==> config.mk <==
export PLATFORM = asap7
export DESIGN_NAME = mem_noc_req_xbar
export DESIGN_NICKNAME = d
export VERILOG_FILES = /design/src/rtl/mem_noc_req_xbar.sv
export SDC_FILE = /design/constraint.sdc
export NUM_CORES = 2
export LEC_CHECK = 0
export ABC_AREA = 1
export BUFFER_PORTS_ARGS = -buffer_cell BUFx2_ASAP7_75t_R
export CORE_AREA = 0.8 0.8 51.1 51.3
export CORNER = TC
export DETAILED_ROUTE_END_ITERATION = 16
export DIE_AREA = 0 0 51.9 52.1
export PLACE_DENSITY = 0.72
export SLEW_MARGIN = 20
export SYNTH_ARGS = -nofsm -noshare
export SYNTH_HDL_FRONTEND = slang
export SYNTH_SLANG_ARGS = --single-unit
==> constraint.sdc <==
# times in ps, capacitances in fF
create_clock -name clk -period 949 [get_ports clk]
set_input_delay 94.9 -clock clk [delete_from_list [all_inputs] [get_ports clk]]
set_output_delay 94.9 -clock clk [all_outputs]
set_load 2 [all_outputs]
==> src/rtl/mem_noc_req_xbar.sv <==
// N-master to M-slave AW/W/AR request crossbar: address-interleave routing, per-slave round-robin, 2-entry slave buffers.
// Optional per-slave handshake counters are enabled with MEM_NOC_REQ_XBAR_PERF_EN.

module mem_noc_req_xbar_fifo #(
  parameter int unsigned WIDTH = 1,
  parameter int unsigned DEPTH = 2
) (
  input  logic             clk,
  input  logic             rstn,
  input  logic             push_i,
  input  logic             pop_i,
  input  logic [WIDTH-1:0] data_i,
  output logic [WIDTH-1:0] data_o,
  output logic             full_o,
  output logic             empty_o
);
  localparam int unsigned PW = (DEPTH > 1) ? $clog2(DEPTH) : 1;
  localparam int unsigned CW = $clog2(DEPTH + 1);

  logic [WIDTH-1:0] mem_q [DEPTH];
  logic [PW-1:0]    wptr_q, rptr_q;
  logic [CW-1:0]    cnt_q;
  logic             do_push, do_pop;

  // Full/empty come from the pre-update count, so push and pop may coincide.
  assign full_o  = (cnt_q == CW'(DEPTH));
  assign empty_o = (cnt_q == '0);
  assign do_push = push_i & ~full_o;
  assign do_pop  = pop_i & ~empty_o;
  assign data_o  = mem_q[rptr_q];

  always_ff @(posedge clk or negedge rstn) begin
    if (!rstn) begin
      wptr_q <= '0;
      rptr_q <= '0;
      cnt_q  <= '0;
    end else begin
      if (do_push) wptr_q <= wptr_q + PW'(1);
      if (do_pop)  rptr_q <= rptr_q + PW'(1);
      cnt_q <= cnt_q + CW'(do_push) - CW'(do_pop);
    end
  end

  always_ff @(posedge clk) begin
    if (do_push) mem_q[wptr_q] <= data_i;
  end
endmodule

module mem_noc_req_xbar #(
  parameter int unsigned NUM_MASTERS    = 5,
  parameter int unsigned NUM_SLAVES     = 2,
  parameter int unsigned AW_WIDTH       = 64,
  parameter int unsigned W_WIDTH        = 80,
  parameter int unsigned AR_WIDTH       = 64,
  parameter int unsigned ADDR_POS       = 0,
  parameter int unsigned SEL_LSB        = 6,
  parameter int unsigned WLAST_POSITION = 0,
  parameter int unsigned WROUTE_DEPTH   = 4,
  parameter int unsigned WORDER_DEPTH   = 4
) (
  input  logic                           clk,
  input  logic                           rstn,
  input  logic [NUM_MASTERS-1:0]         m_awvalid,
  output logic [NUM_MASTERS-1:0]         m_awready,
  input  logic [NUM_MASTERS*AW_WIDTH-1:0] m_aw,
  input  logic [NUM_MASTERS-1:0]         m_wvalid,
  output logic [NUM_MASTERS-1:0]         m_wready,
  input  logic [NUM_MASTERS*W_WIDTH-1:0] m_w,
  input  logic [NUM_MASTERS-1:0]         m_arvalid,
  output logic [NUM_MASTERS-1:0]         m_arready,
  input  logic [NUM_MASTERS*AR_WIDTH-1:0] m_ar,
  output logic [NUM_SLAVES-1:0]          s_awvalid,
  input  logic [NUM_SLAVES-1:0]          s_awready,
  output logic [NUM_SLAVES*AW_WIDTH-1:0] s_aw,
  output logic [NUM_SLAVES-1:0]          s_wvalid,
  input  logic [NUM_SLAVES-1:0]          s_wready,
  output logic [NUM_SLAVES*W_WIDTH-1:0]  s_w,
  output logic [NUM_SLAVES-1:0]          s_arvalid,
  input  logic [NUM_SLAVES-1:0]          s_arready,
  output logic [NUM_SLAVES*AR_WIDTH-1:0] s_ar,
  output logic                           clk_en
`ifdef MEM_NOC_REQ_XBAR_PERF_EN
  ,
  output logic [NUM_SLAVES*32-1:0]       perf_aw_cnt,
  output logic [NUM_SLAVES*32-1:0]       perf_ar_cnt
`endif
);
  localparam int unsigned SW = $clog2(NUM_SLAVES);
  localparam int unsigned MW = (NUM_MASTERS > 1) ? $clog2(NUM_MASTERS) : 1;

  logic [SW-1:0]          aw_sel [NUM_MASTERS];
  logic [SW-1:0]          ar_sel [NUM_MASTERS];
  logic [MW-1:0]          rr_aw_q [NUM_SLAVES];
  logic [MW-1:0]          rr_aw_d [NUM_SLAVES];
  logic [MW-1:0]          rr_ar_q [NUM_SLAVES];
  logic [MW-1:0]          rr_ar_d [NUM_SLAVES];

  logic [NUM_MASTERS-1:0] wroute_push, wroute_pop, wroute_full, wroute_empty;
  logic [SW-1:0]          wroute_din  [NUM_MASTERS];
  logic [SW-1:0]          wroute_head [NUM_MASTERS];
  logic [NUM_SLAVES-1:0]  worder_push, worder_pop, worder_full, worder_empty;
  logic [MW-1:0]          worder_din  [NUM_SLAVES];
  logic [MW-1:0]          worder_head [NUM_SLAVES];

  logic [NUM_SLAVES-1:0]  aw_push, aw_pop, aw_full, aw_empty;
  logic [NUM_SLAVES-1:0]  w_push,  w_pop,  w_full,  w_empty;
  logic [NUM_SLAVES-1:0]  ar_push, ar_pop, ar_full, ar_empty;
  logic [AW_WIDTH-1:0]    aw_din [NUM_SLAVES];
  logic [W_WIDTH-1:0]     w_din  [NUM_SLAVES];
  logic [AR_WIDTH-1:0]    ar_din [NUM_SLAVES];

  // Fold an out-of-range select back into the slave range (one subtract suffices).
  function automatic logic [SW-1:0] sel_of(input logic [SW-1:0] raw);
    if ({1'b0, raw} >= (SW+1)'(NUM_SLAVES)) return raw - SW'(NUM_SLAVES);
    return raw;
  endfunction

  // Round-robin pick starting at ptr; returns a one-hot grant.
  function automatic logic [NUM_MASTERS-1:0] rr_pick(input logic [NUM_MASTERS-1:0] req,
                                                     input logic [MW-1:0] ptr);
    logic [NUM_MASTERS-1:0] g;
    logic                   found;
    int unsigned            idx;
    g     = '0;
    found = 1'b0;
    for (int unsigned off = 0; off < NUM_MASTERS; off++) begin
      idx = 32'(ptr) + off;
      if (idx >= NUM_MASTERS) idx = idx - NUM_MASTERS;
      if (!found && req[MW'(idx)]) begin
        g[MW'(idx)] = 1'b1;
        found       = 1'b1;
      end
    end
    return g;
  endfunction

  // AW arbitration: also books the W route (master side) and W order (slave side).
  always_comb begin
    logic [NUM_MASTERS-1:0] req;
    logic [NUM_MASTERS-1:0] gnt;
    m_awready   = '0;
    aw_push     = '0;
    worder_push = '0;
    wroute_push = '0;
    rr_aw_d     = rr_aw_q;
    req         = '0;
    gnt         = '0;
    for (int unsigned m = 0; m < NUM_MASTERS; m++) begin
      aw_sel[m]     = sel_of(m_aw[m*AW_WIDTH + ADDR_POS + SEL_LSB +: SW]);
      wroute_din[m] = '0;
    end
    for (int unsigned s = 0; s < NUM_SLAVES; s++) begin
      aw_din[s]     = '0;
      worder_din[s] = '0;
    end
    for (int unsigned s = 0; s < NUM_SLAVES; s++) begin
      for (int unsigned m = 0; m < NUM_MASTERS; m++)
        req[m] = m_awvalid[m] & (aw_sel[m] == SW'(s)) & ~wroute_full[m];
      if (!rstn || worder_full[s] || aw_full[s]) req = '0;
      gnt = rr_pick(req, rr_aw_q[s]);
      for (int unsigned m = 0; m < NUM_MASTERS; m++) begin
        if (gnt[m]) begin
          m_awready[m]   = 1'b1;
          aw_push[s]     = 1'b1;
          aw_din[s]      = m_aw[m*AW_WIDTH +: AW_WIDTH];
          worder_push[s] = 1'b1;
          worder_din[s]  = MW'(m);
          wroute_push[m] = 1'b1;
          wroute_din[m]  = SW'(s);
          rr_aw_d[s]     = (m == NUM_MASTERS - 1) ? '0 : MW'(m + 1);
        end
      end
    end
  end

  // W steering: a master may send only when it heads both its route and the slave's order queue.
  always_comb begin
    logic [SW-1:0] d;
    logic          elig;
    m_wready   = '0;
    w_push     = '0;
    wroute_pop = '0;
    worder_pop = '0;
    d          = '0;
    elig       = 1'b0;
    for (int unsigned s = 0; s < NUM_SLAVES; s++) w_din[s] = '0;
    for (int unsigned m = 0; m < NUM_MASTERS; m++) begin
      d    = wroute_head[m];
      elig = rstn & ~wroute_empty[m] & ~worder_empty[d] &
             (worder_head[d] == MW'(m)) & ~w_full[d];
      m_wready[m] = elig;
      if (elig && m_wvalid[m]) begin
        w_push[d] = 1'b1;
        w_din[d]  = m_w[m*W_WIDTH +: W_WIDTH];
        if (m_w[m*W_WIDTH + WLAST_POSITION]) begin
          wroute_pop[m] = 1'b1;
          worder_pop[d] = 1'b1;
        end
      end
    end
  end

  // AR arbitration carries no ordering state.
  always_comb begin
    logic [NUM_MASTERS-1:0] req;
    logic [NUM_MASTERS-1:0] gnt;
    m_arready = '0;
    ar_push   = '0;
    rr_ar_d   = rr_ar_q;
    req       = '0;
    gnt       = '0;
    for (int unsigned m = 0; m < NUM_MASTERS; m++)
      ar_sel[m] = sel_of(m_ar[m*AR_WIDTH + ADDR_POS + SEL_LSB +: SW]);
    for (int unsigned s = 0; s < NUM_SLAVES; s++) begin
      ar_din[s] = '0;
      for (int unsigned m = 0; m < NUM_MASTERS; m++)
        req[m] = m_arvalid[m] & (ar_sel[m] == SW'(s));
      if (!rstn || ar_full[s]) req = '0;
      gnt = rr_pick(req, rr_ar_q[s]);
      for (int unsigned m = 0; m < NUM_MASTERS; m++) begin
        if (gnt[m]) begin
          m_arready[m] = 1'b1;
          ar_push[s]   = 1'b1;
          ar_din[s]    = m_ar[m*AR_WIDTH +: AR_WIDTH];
          rr_ar_d[s]   = (m == NUM_MASTERS - 1) ? '0 : MW'(m + 1);
        end
      end
    end
  end

  always_ff @(posedge clk or negedge rstn) begin
    if (!rstn) begin
      for (int unsigned s = 0; s < NUM_SLAVES; s++) begin
        rr_aw_q[s] <= '0;
        rr_ar_q[s] <= '0;
      end
    end else begin
      rr_aw_q <= rr_aw_d;
      rr_ar_q <= rr_ar_d;
    end
  end

  for (genvar m = 0; m < NUM_MASTERS; m++) begin : g_mst
    mem_noc_req_xbar_fifo #(.WIDTH(SW), .DEPTH(WROUTE_DEPTH)) u_wroute (
      .clk, .rstn, .push_i(wroute_push[m]), .pop_i(wroute_pop[m]), .data_i(wroute_din[m]),
      .data_o(wroute_head[m]), .full_o(wroute_full[m]), .empty_o(wroute_empty[m]));
  end

  for (genvar s = 0; s < NUM_SLAVES; s++) begin : g_slv
    mem_noc_req_xbar_fifo #(.WIDTH(MW), .DEPTH(WORDER_DEPTH)) u_worder (
      .clk, .rstn, .push_i(worder_push[s]), .pop_i(worder_pop[s]), .data_i(worder_din[s]),
      .data_o(worder_head[s]), .full_o(worder_full[s]), .empty_o(worder_empty[s]));
    mem_noc_req_xbar_fifo #(.WIDTH(AW_WIDTH), .DEPTH(2)) u_aw (
      .clk, .rstn, .push_i(aw_push[s]), .pop_i(aw_pop[s]), .data_i(aw_din[s]),
      .data_o(s_aw[s*AW_WIDTH +: AW_WIDTH]), .full_o(aw_full[s]), .empty_o(aw_empty[s]));
    mem_noc_req_xbar_fifo #(.WIDTH(W_WIDTH), .DEPTH(2)) u_w (
      .clk, .rstn, .push_i(w_push[s]), .pop_i(w_pop[s]), .data_i(w_din[s]),
      .data_o(s_w[s*W_WIDTH +: W_WIDTH]), .full_o(w_full[s]), .empty_o(w_empty[s]));
    mem_noc_req_xbar_fifo #(.WIDTH(AR_WIDTH), .DEPTH(2)) u_ar (
      .clk, .rstn, .push_i(ar_push[s]), .pop_i(ar_pop[s]), .data_i(ar_din[s]),
      .data_o(s_ar[s*AR_WIDTH +: AR_WIDTH]), .full_o(ar_full[s]), .empty_o(ar_empty[s]));

    assign s_awvalid[s] = ~aw_empty[s];
    assign s_wvalid[s]  = ~w_empty[s];
    assign s_arvalid[s] = ~ar_empty[s];
    assign aw_pop[s]    = s_awvalid[s] & s_awready[s];
    assign w_pop[s]     = s_wvalid[s] & s_wready[s];
    assign ar_pop[s]    = s_arvalid[s] & s_arready[s];
  end

  assign clk_en = (|m_awvalid) | (|m_wvalid) | (|m_arvalid) |
                  ~(&aw_empty) | ~(&w_empty) | ~(&ar_empty) |
                  ~(&wroute_empty) | ~(&worder_empty);

`ifdef MEM_NOC_REQ_XBAR_PERF_EN
  logic [31:0] perf_aw_q [NUM_SLAVES];
  logic [31:0] perf_ar_q [NUM_SLAVES];

  always_ff @(posedge clk or negedge rstn) begin
    if (!rstn) begin
      for (int unsigned s = 0; s < NUM_SLAVES; s++) begin
        perf_aw_q[s] <= '0;
        perf_ar_q[s] <= '0;
      end
    end else begin
      for (int unsigned s = 0; s < NUM_SLAVES; s++) begin
        if (aw_pop[s]) perf_aw_q[s] <= perf_aw_q[s] + 32'd1;
        if (ar_pop[s]) perf_ar_q[s] <= perf_ar_q[s] + 32'd1;
      end
    end
  end

  for (genvar s = 0; s < NUM_SLAVES; s++) begin : g_perf
    assign perf_aw_cnt[s*32 +: 32] = perf_aw_q[s];
    assign perf_ar_cnt[s*32 +: 32] = perf_ar_q[s];
  end
`endif
endmodule

Yosys cells after proc, flatten, opt, wreduce, memory -nomap -nowiden

Memory sizes are Yosys's and may differ from the RTL's.
Cells that the tools add are included.

RAM bits: 876
Output and inout port bits: 438
Input bits: 1063
Memories kept: 13
Register bits after elaboration: 85

Bitwise gates (word level): 170
Reduce and logical (&&, ||, !) cells: 100
Order comparisons: 80
Add/sub/neg operators: 88
Equal/unequal tests: 17
Mux-type cells: 345

Memories:

| memory              | depth | bits a word | read ports | clocked after memory_dff | write ports | line | RTL |
|---|---|---|---|---|---|---|---|
| g_slv[0].u_w.mem_q  | 2     | 80          | 1          | 0                        | 1           | 20   | `logic [WIDTH-1:0] mem_q [DEPTH];` |
| g_slv[1].u_w.mem_q  | 2     | 80          | 1          | 0                        | 1           | 20   |  |
| g_slv[0].u_ar.mem_q | 2     | 64          | 1          | 0                        | 1           | 20   |  |
| g_slv[0].u_aw.mem_q | 2     | 64          | 1          | 0                        | 1           | 20   |  |
| g_slv[1].u_ar.mem_q | 2     | 64          | 1          | 0                        | 1           | 20   |  |
| g_slv[1].u_aw.mem_q | 2     | 64          | 1          | 0                        | 1           | 20   |  |
| 7 more memories     | -     | -           | -          | -                        | -           | -    |  |

Operators with widths:

| cell                | number |
|---|---|
| $mux 64             | 20 |
| $mux 160            | 5 |
| $bwmux 160          | 4 |
| $demux 80 s1        | 5 |
| $mux 80             | 5 |
| $mux 3              | 61 |
| $mux 1              | 161 |
| $and 160x160->160   | 1 |
| $mux 5              | 24 |
| $and 1x1->1         | 82 |
| $lt 3x4->1 const B  | 20 |
| $or 5x5->5          | 16 |
| $ge 4x3->1 const B  | 16 |
| $bmux 1 s3          | 20 |
| $demux 1 s3         | 20 |
| $ge 3x1->1 const B  | 20 |
| $sub 3x3->3 const B | 20 |
| $logic_and 1x1->1   | 51 |
| $not 1->1           | 51 |
| $add 3x2->4 const B | 8 |
| $mux 2              | 15 |
| $add 2x1->2 const B | 14 |
| $eq 3x3->1 const B  | 8 |
| $logic_not 3->1     | 8 |
| 26 further kinds    | 145 |

Logic depth before layout (Yosys ltp)

Word-level depth: 27
Gate-level depth with buffers: 23
Gate-level depth less buffers: 20

Cells and area by module

A second synthesis with hierarchy kept.

Cell total of the unflattened synthesis: 7294
Area total of the unflattened synthesis: 930.160 sq um

By module, submodules not included:

| module                                        | times used | sequential area each (sq um) | area an instance (sq um) | cells each |
|---|---|---|---|---|
| mem_noc_req_xbar_fifo (g_slv[0].u_ar ...)     | 4          | 38.841                       | 83.573                   | 585 |
| mem_noc_req_xbar                              | 1          | 4.549                        | 323.239                  | 2988 |
| mem_noc_req_xbar_fifo (g_slv[0].u_w ...)      | 2          | 48.172                       | 99.786                   | 722 |
| mem_noc_req_xbar_fifo (g_mst[0].u_wroute ...) | 5          | 3.820                        | 8.602                    | 60 |
| mem_noc_req_xbar_fifo (g_slv[1].u_worder)     | 1          | 6.153                        | 15.455                   | 112 |
| mem_noc_req_xbar_fifo (g_slv[0].u_worder)     | 1          | 6.153                        | 14.595                   | 110 |

Worst setup path before layout

OpenSTA, ideal clock, no wires.

Kind: input-to-reg
Start point: input rstn
End point: register g_slv[1].u_worder.cnt_q[2]
Path slack: 335.7 ps
Library setup time: 18.9 ps
Buffers on the path: 2
Arrival: 594.4 ps
Required time: 930.1 ps
Stages: 20
Cell sequence: BUFx3 -> OAI21x1 -> NOR2x2 -> BUFx6f -> NAND2x2 -> NOR2x1 -> NOR2x1 -> OAI21x1 -> AOI21x1 -> OAI21x1 -> INVx1 -> NAND2x1 -> NOR2x1 -> NOR2x1 -> NAND2x2 -> NOR2x2 -> NAND2x1 -> AND2x2 -> FAx1 -> XOR2x2

Cells in the longest elaborated chain, start to end: 27
Elaborated cells on any way between the ends: 82

Ends and longest elaborated chain:

| element                        | line | RTL |
|---|---|---|
| start: declaration             | 62   | `input logic rstn,` |
| $logic_not 1->1 (no line)      | -    |  |
| $logic_or 1x1->1 (2 in series) | 159  | `if (!rstn \|\| worder_full[s] \|\| aw_full[s]) req = '0;` |
| $mux 5                         | 159  |  |
| $bmux 1 s3                     | 129  | `if (!found && req[MW'(idx)]) begin` |
| $mux 1 (implied by the code)   | 129  |  |
| $mux 1                         | 129  |  |
| $logic_not 1->1                | 129  |  |
| $logic_and 1x1->1              | 129  |  |
| (+6 left out)                  | -    |  |
| $mux 1                         | 129  |  |
| $logic_not 1->1                | 129  |  |
| $logic_and 1x1->1              | 129  |  |
| $mux 5                         | 129  |  |
| $mux 1 (5 in series)           | 162  | `if (gnt[m]) begin` |
| $and 1x1->1                    | 28   | `assign do_push = push_i & ~full_o;` |
| $add 3x1->3                    | 40   | `cnt_q <= cnt_q + CW'(do_push) - CW'(do_pop);` |
| $sub 3x1->3 *                  | 40   |  |
| end signal: assignment         | 40   |  |
| end: declaration               | 22   | `logic [CW-1:0] cnt_q;` |

Every way passes the cells marked *; elsewhere a longest branch is shown, timed or not. The select of a mux whose other input is x is not followed.
A chain may end at the register's enable or synchronous reset.

Worst setup path in the final report

Start point: register g_slv[1].u_worder.cnt_q[1]
End point: output m_awready[0]

Cells in the longest elaborated chain, start to end: 20
Elaborated cells on any way between the ends: 36

Ends and longest elaborated chain:

| element                          | line | RTL |
|---|---|---|
| $eq 3x3->1 *                     | 26   | `assign full_o = (cnt_q == CW'(DEPTH));` |
| $logic_or 1x1->1 * (2 in series) | 159  |  |
| $mux 5 *                         | 159  |  |
| $bmux 1 s3                       | 129  |  |
| $mux 1 (implied by the code)     | 129  |  |
| $mux 1                           | 129  |  |
| $logic_not 1->1                  | 129  |  |
| $logic_and 1x1->1                | 129  |  |
| (+3 left out)                    | -    |  |
| $mux 1                           | 129  |  |
| $logic_not 1->1                  | 129  |  |
| $logic_and 1x1->1                | 129  |  |
| $mux 1                           | 129  |  |
| $logic_not 1->1                  | 129  |  |
| $logic_and 1x1->1                | 129  |  |
| $mux 5 *                         | 129  |  |
| $mux 1 *                         | 162  |  |
| end: declaration                 | 64   | `output logic [NUM_MASTERS-1:0] m_awready,` |

Marked as above.

==> flow_summary.yaml <==
outcome:
  status: "complete, but fails checks"
  violations: "slew limit"
route:
  wl_m2_mm: 11.6
  drt-total-wl_mm: 40.3
  wl_m3_mm: 17.0
  via_count: 91200
  drc: 0
  ant_nets: 0
  wl_m4_mm: 8.15
  drt_iter0_drc: 1645
  firstDrtPassIters: 5
  via_per_inst: 8.09
  avgRoutedWirePerCell_microns: 3.58
timing:
  slew_headroom: -0.00159
  worst_slew_pin_slew_ps: 321
  finalHoldViolCount: 0
  tns_ps: 0
  finClkSkew_ps: 15.7
  slew_viol_final: 3
  layout_min_cycle_time_ps: 835
  min_period_over_period: 0.880
  setup_viol: 0
  rsz0062_at_grt: "no"
  clock.fmax_mhz: 1200
cells_and_area:
  fin_area_sq_um: 1190
  fin_nets: 11700
  fillers: 12800
  drive_above_1_share: 0.220
  syn_to_final_growth_pct: 12.7
  diodes: 0
clock_network:
  cts_max_level: 2
  holdBufCountCts: 3
  path_clk_slew_ps: 18
  clk_latency_ps: 106
  clock_path_buffers: 3
  numCtsBuffers: 56
  cts.sinks: 957
  ctsResizeCount: 0
  cts-root-buf: "BUFx16f"
  cts_tree: "done"
  cts_setup_buffers: 0
floorplanning:
  num_rows: 187
  core_area_sq_um: 2540
  die_y_microns: 52.1
  initial_core_util: 0.417
  dieArea_sq_um: 2700
  dieWidth_microns: 51.9
  ios: 1501
placed_design:
  placed_cell_area_sq_um: 1150
  hpwlAfterDp_mm: 31.6
  io_buffers: 1498
  gp_congestion: 0.804
synthesis:
  synth_area_leader_cell: "DFFHQNx1"
  yosysMostFrequentCell: "NAND2x1"
  yosys_warnings: 1
  synth_xor_area_frac: 0.0123
  ys_seq_elements: 957
  netlist_instances: 9476
  ys_seq_area_frac: 0.271
  async_flop_share: 0.0888
  ys.flop_type: "DFFHQNx1"
  synth_compound_area_frac: 0.246
  synth_comb_area_leader: "simple AND/OR/NAND/NOR gates"
  netlist.area_leader.share: 0.240
  synth_area_leaders: "DFFHQNx1 (24%), NAND2x1 (20%), NOR2x1 (8.3%)"
  syn_avg_cell_area_sq_um: 0.112
  syn_area_sq_um: 1060
  yosys.area_share.simple: 0.367
  synthAdderAreaFrac: 0.00135
  synth_cell_type_count: 48
  ys_top_cells_by_count: "NAND2x1 (2388), INVx1 (1304), NOR2x1 (1002)"
job:
  max_cap_violations: 0
setup_path:
  critical_path.max_fanout: 18
  critPathLaunchType: "register"
  critPathKind: "reg2out"
  r2r_slack_ps: 149
  arrival_ps: 740
  cp.required_ps: 854
  crit_path_end_kind: "primary output"
grt:
  grt_overflow: 0
  grt_max_degree: 103
  grt_pass1_vias: 79300
  grt.total_usage: 0.171
  grt_first_pass_wirelength_mm: 54.8
min_path:
  hold_class: "in2reg"
==> metrics by stage <==
stage	utilization	instances	hold slack, ps	worst slack, ps
2_1_floorplan	-	9561	49.0	336
3_3_place_gp	0.454	11200	50.7	191
3_5_place_dp	0.454	11200	50.9	178
4_1_cts	0.467	11300	0.252	93.4
5_1_grt	0.470	11300	9.07	78.3
6_report	0.470	11300	20.0	114
==> placed cells by master, fill, tap and decap left out, types with 68 or more instances in the layout <==
master,netlist,final
NAND2x2,68,68
OAI21x1,642,642
AND3x1,69,69
AOI22x1,98,98
AO21x1,577,577
NAND2x1,2388,2388
BUFx3,72,82
AND2x2,343,343
BUFx24,0,69
DFFASRHQNx1,85,85
BUFx2,469,1509
XOR2x2,70,70
AOI21x1,653,653
INVx1,1304,1292
NAND3x1,180,180
NOR2x1,1002,1002
AO32x1,137,137
DFFHQNx1,872,872
TIEHIx1,1,85
==> critical path, stage by stage, from the launching register on <==
cell and delay [ps]:
DFFASRHQNx1 83, NAND2x1 33, NOR2x1 22, NOR2x2 49, AND4x1 69, AND2x2 38
INVx2 11, NAND2x2 19, NOR2x2 30, NAND2x2 33, NOR3x1 25, NOR2x2 50
NAND2x1 35, INVx1 46, NAND2x1 42, BUFx2 39
==> routing by layer <==
metal  share of wire  vias up  GRT usage
M1                 -    32200          -
M2              0.29    48300      0.340
M3              0.42     8951      0.309
M4              0.20     1612      0.118
M5             0.082      107     0.0804
M6            0.0047       16    0.00462
M7            0.0015        -    0.00134
==> worst paths after layout <==
path | end | start | depth (start not counted)
setup / recovery | m_awready[0] | g_slv[1].u_worder.cnt_q[1]$_DFF_PN0_ | 15
hold / removal | g_slv[1].u_w.mem_q[1][4]$_DFFE_PP_ | m_w[324] | 3
setup reg to reg | g_slv[1].u_w.mem_q[1][8]$_DFFE_PP_ | g_mst[4].u_wroute.rptr_q[1]$_DFFE_PN0P_ | 13
hold reg to reg | g_mst[0].u_wroute.mem_q[2]$_DFFE_PP_ | g_mst[0].u_wroute.mem_q[2]$_DFFE_PP_ | 1
max in group asynchronous | g_slv[0].u_w.wptr_q$_DFFE_PN0P_ | rstn | 2
min in group asynchronous | g_slv[1].u_aw.cnt_q[1]$_DFF_PN0_ | rstn | 2
==> area by class of cell <==
type / instances / area, sq um / share of cell area
timing repair buffer: 1654 / 131 / 0.110
sequential: 957 / 286 / 0.240
clock inverter: 20 / 3.46 / 0.00290
tap: 563 / 16.4 / 0.0138
clock buffer: 82 / 28.8 / 0.0242
multi-input combinational: 6594 / 664 / 0.557
inverter: 1320 / 58.3 / 0.0489
tie: 87 / 3.81 / 0.00319
==> sequential cells by signal, indices dropped and copies added, names as in the netlist <==
register	flops
g_slv.u_ar.wptr_q	2
g_slv.u_worder.mem_q	24
g_slv.u_w.wptr_q	2
g_slv.u_aw.wptr_q	2
rr_ar_q	6
g_slv.u_aw.mem_q	254
g_slv.u_w.cnt_q	4
g_mst.u_wroute.cnt_q	15
g_mst.u_wroute.wptr_q	10
g_slv.u_aw.rptr_q	2
g_slv.u_w.rptr_q	2
g_slv.u_ar.cnt_q	4
g_slv.u_worder.cnt_q	6
g_slv.u_ar.mem_q	254
g_slv.u_worder.rptr_q	4
g_slv.u_aw.cnt_q	4
g_mst.u_wroute.mem_q	20
rr_aw_q	6
g_slv.u_ar.rptr_q	2
g_slv.u_worder.wptr_q	4
g_mst.u_wroute.rptr_q	10
g_slv.u_w.mem_q	320
==> logic make-up after synthesis <==
group,Yosys count
DFF,957
buffers and inverters,1923
and+or+nand+nor,4206
xor gates and xnor gates,81
AOI/OAI and AO/OA,2300
adders and majority gates,7
other,2
Power is not shown: default switching activity piles up to over one toggle a cycle in this logic, so the estimate is an artifact.
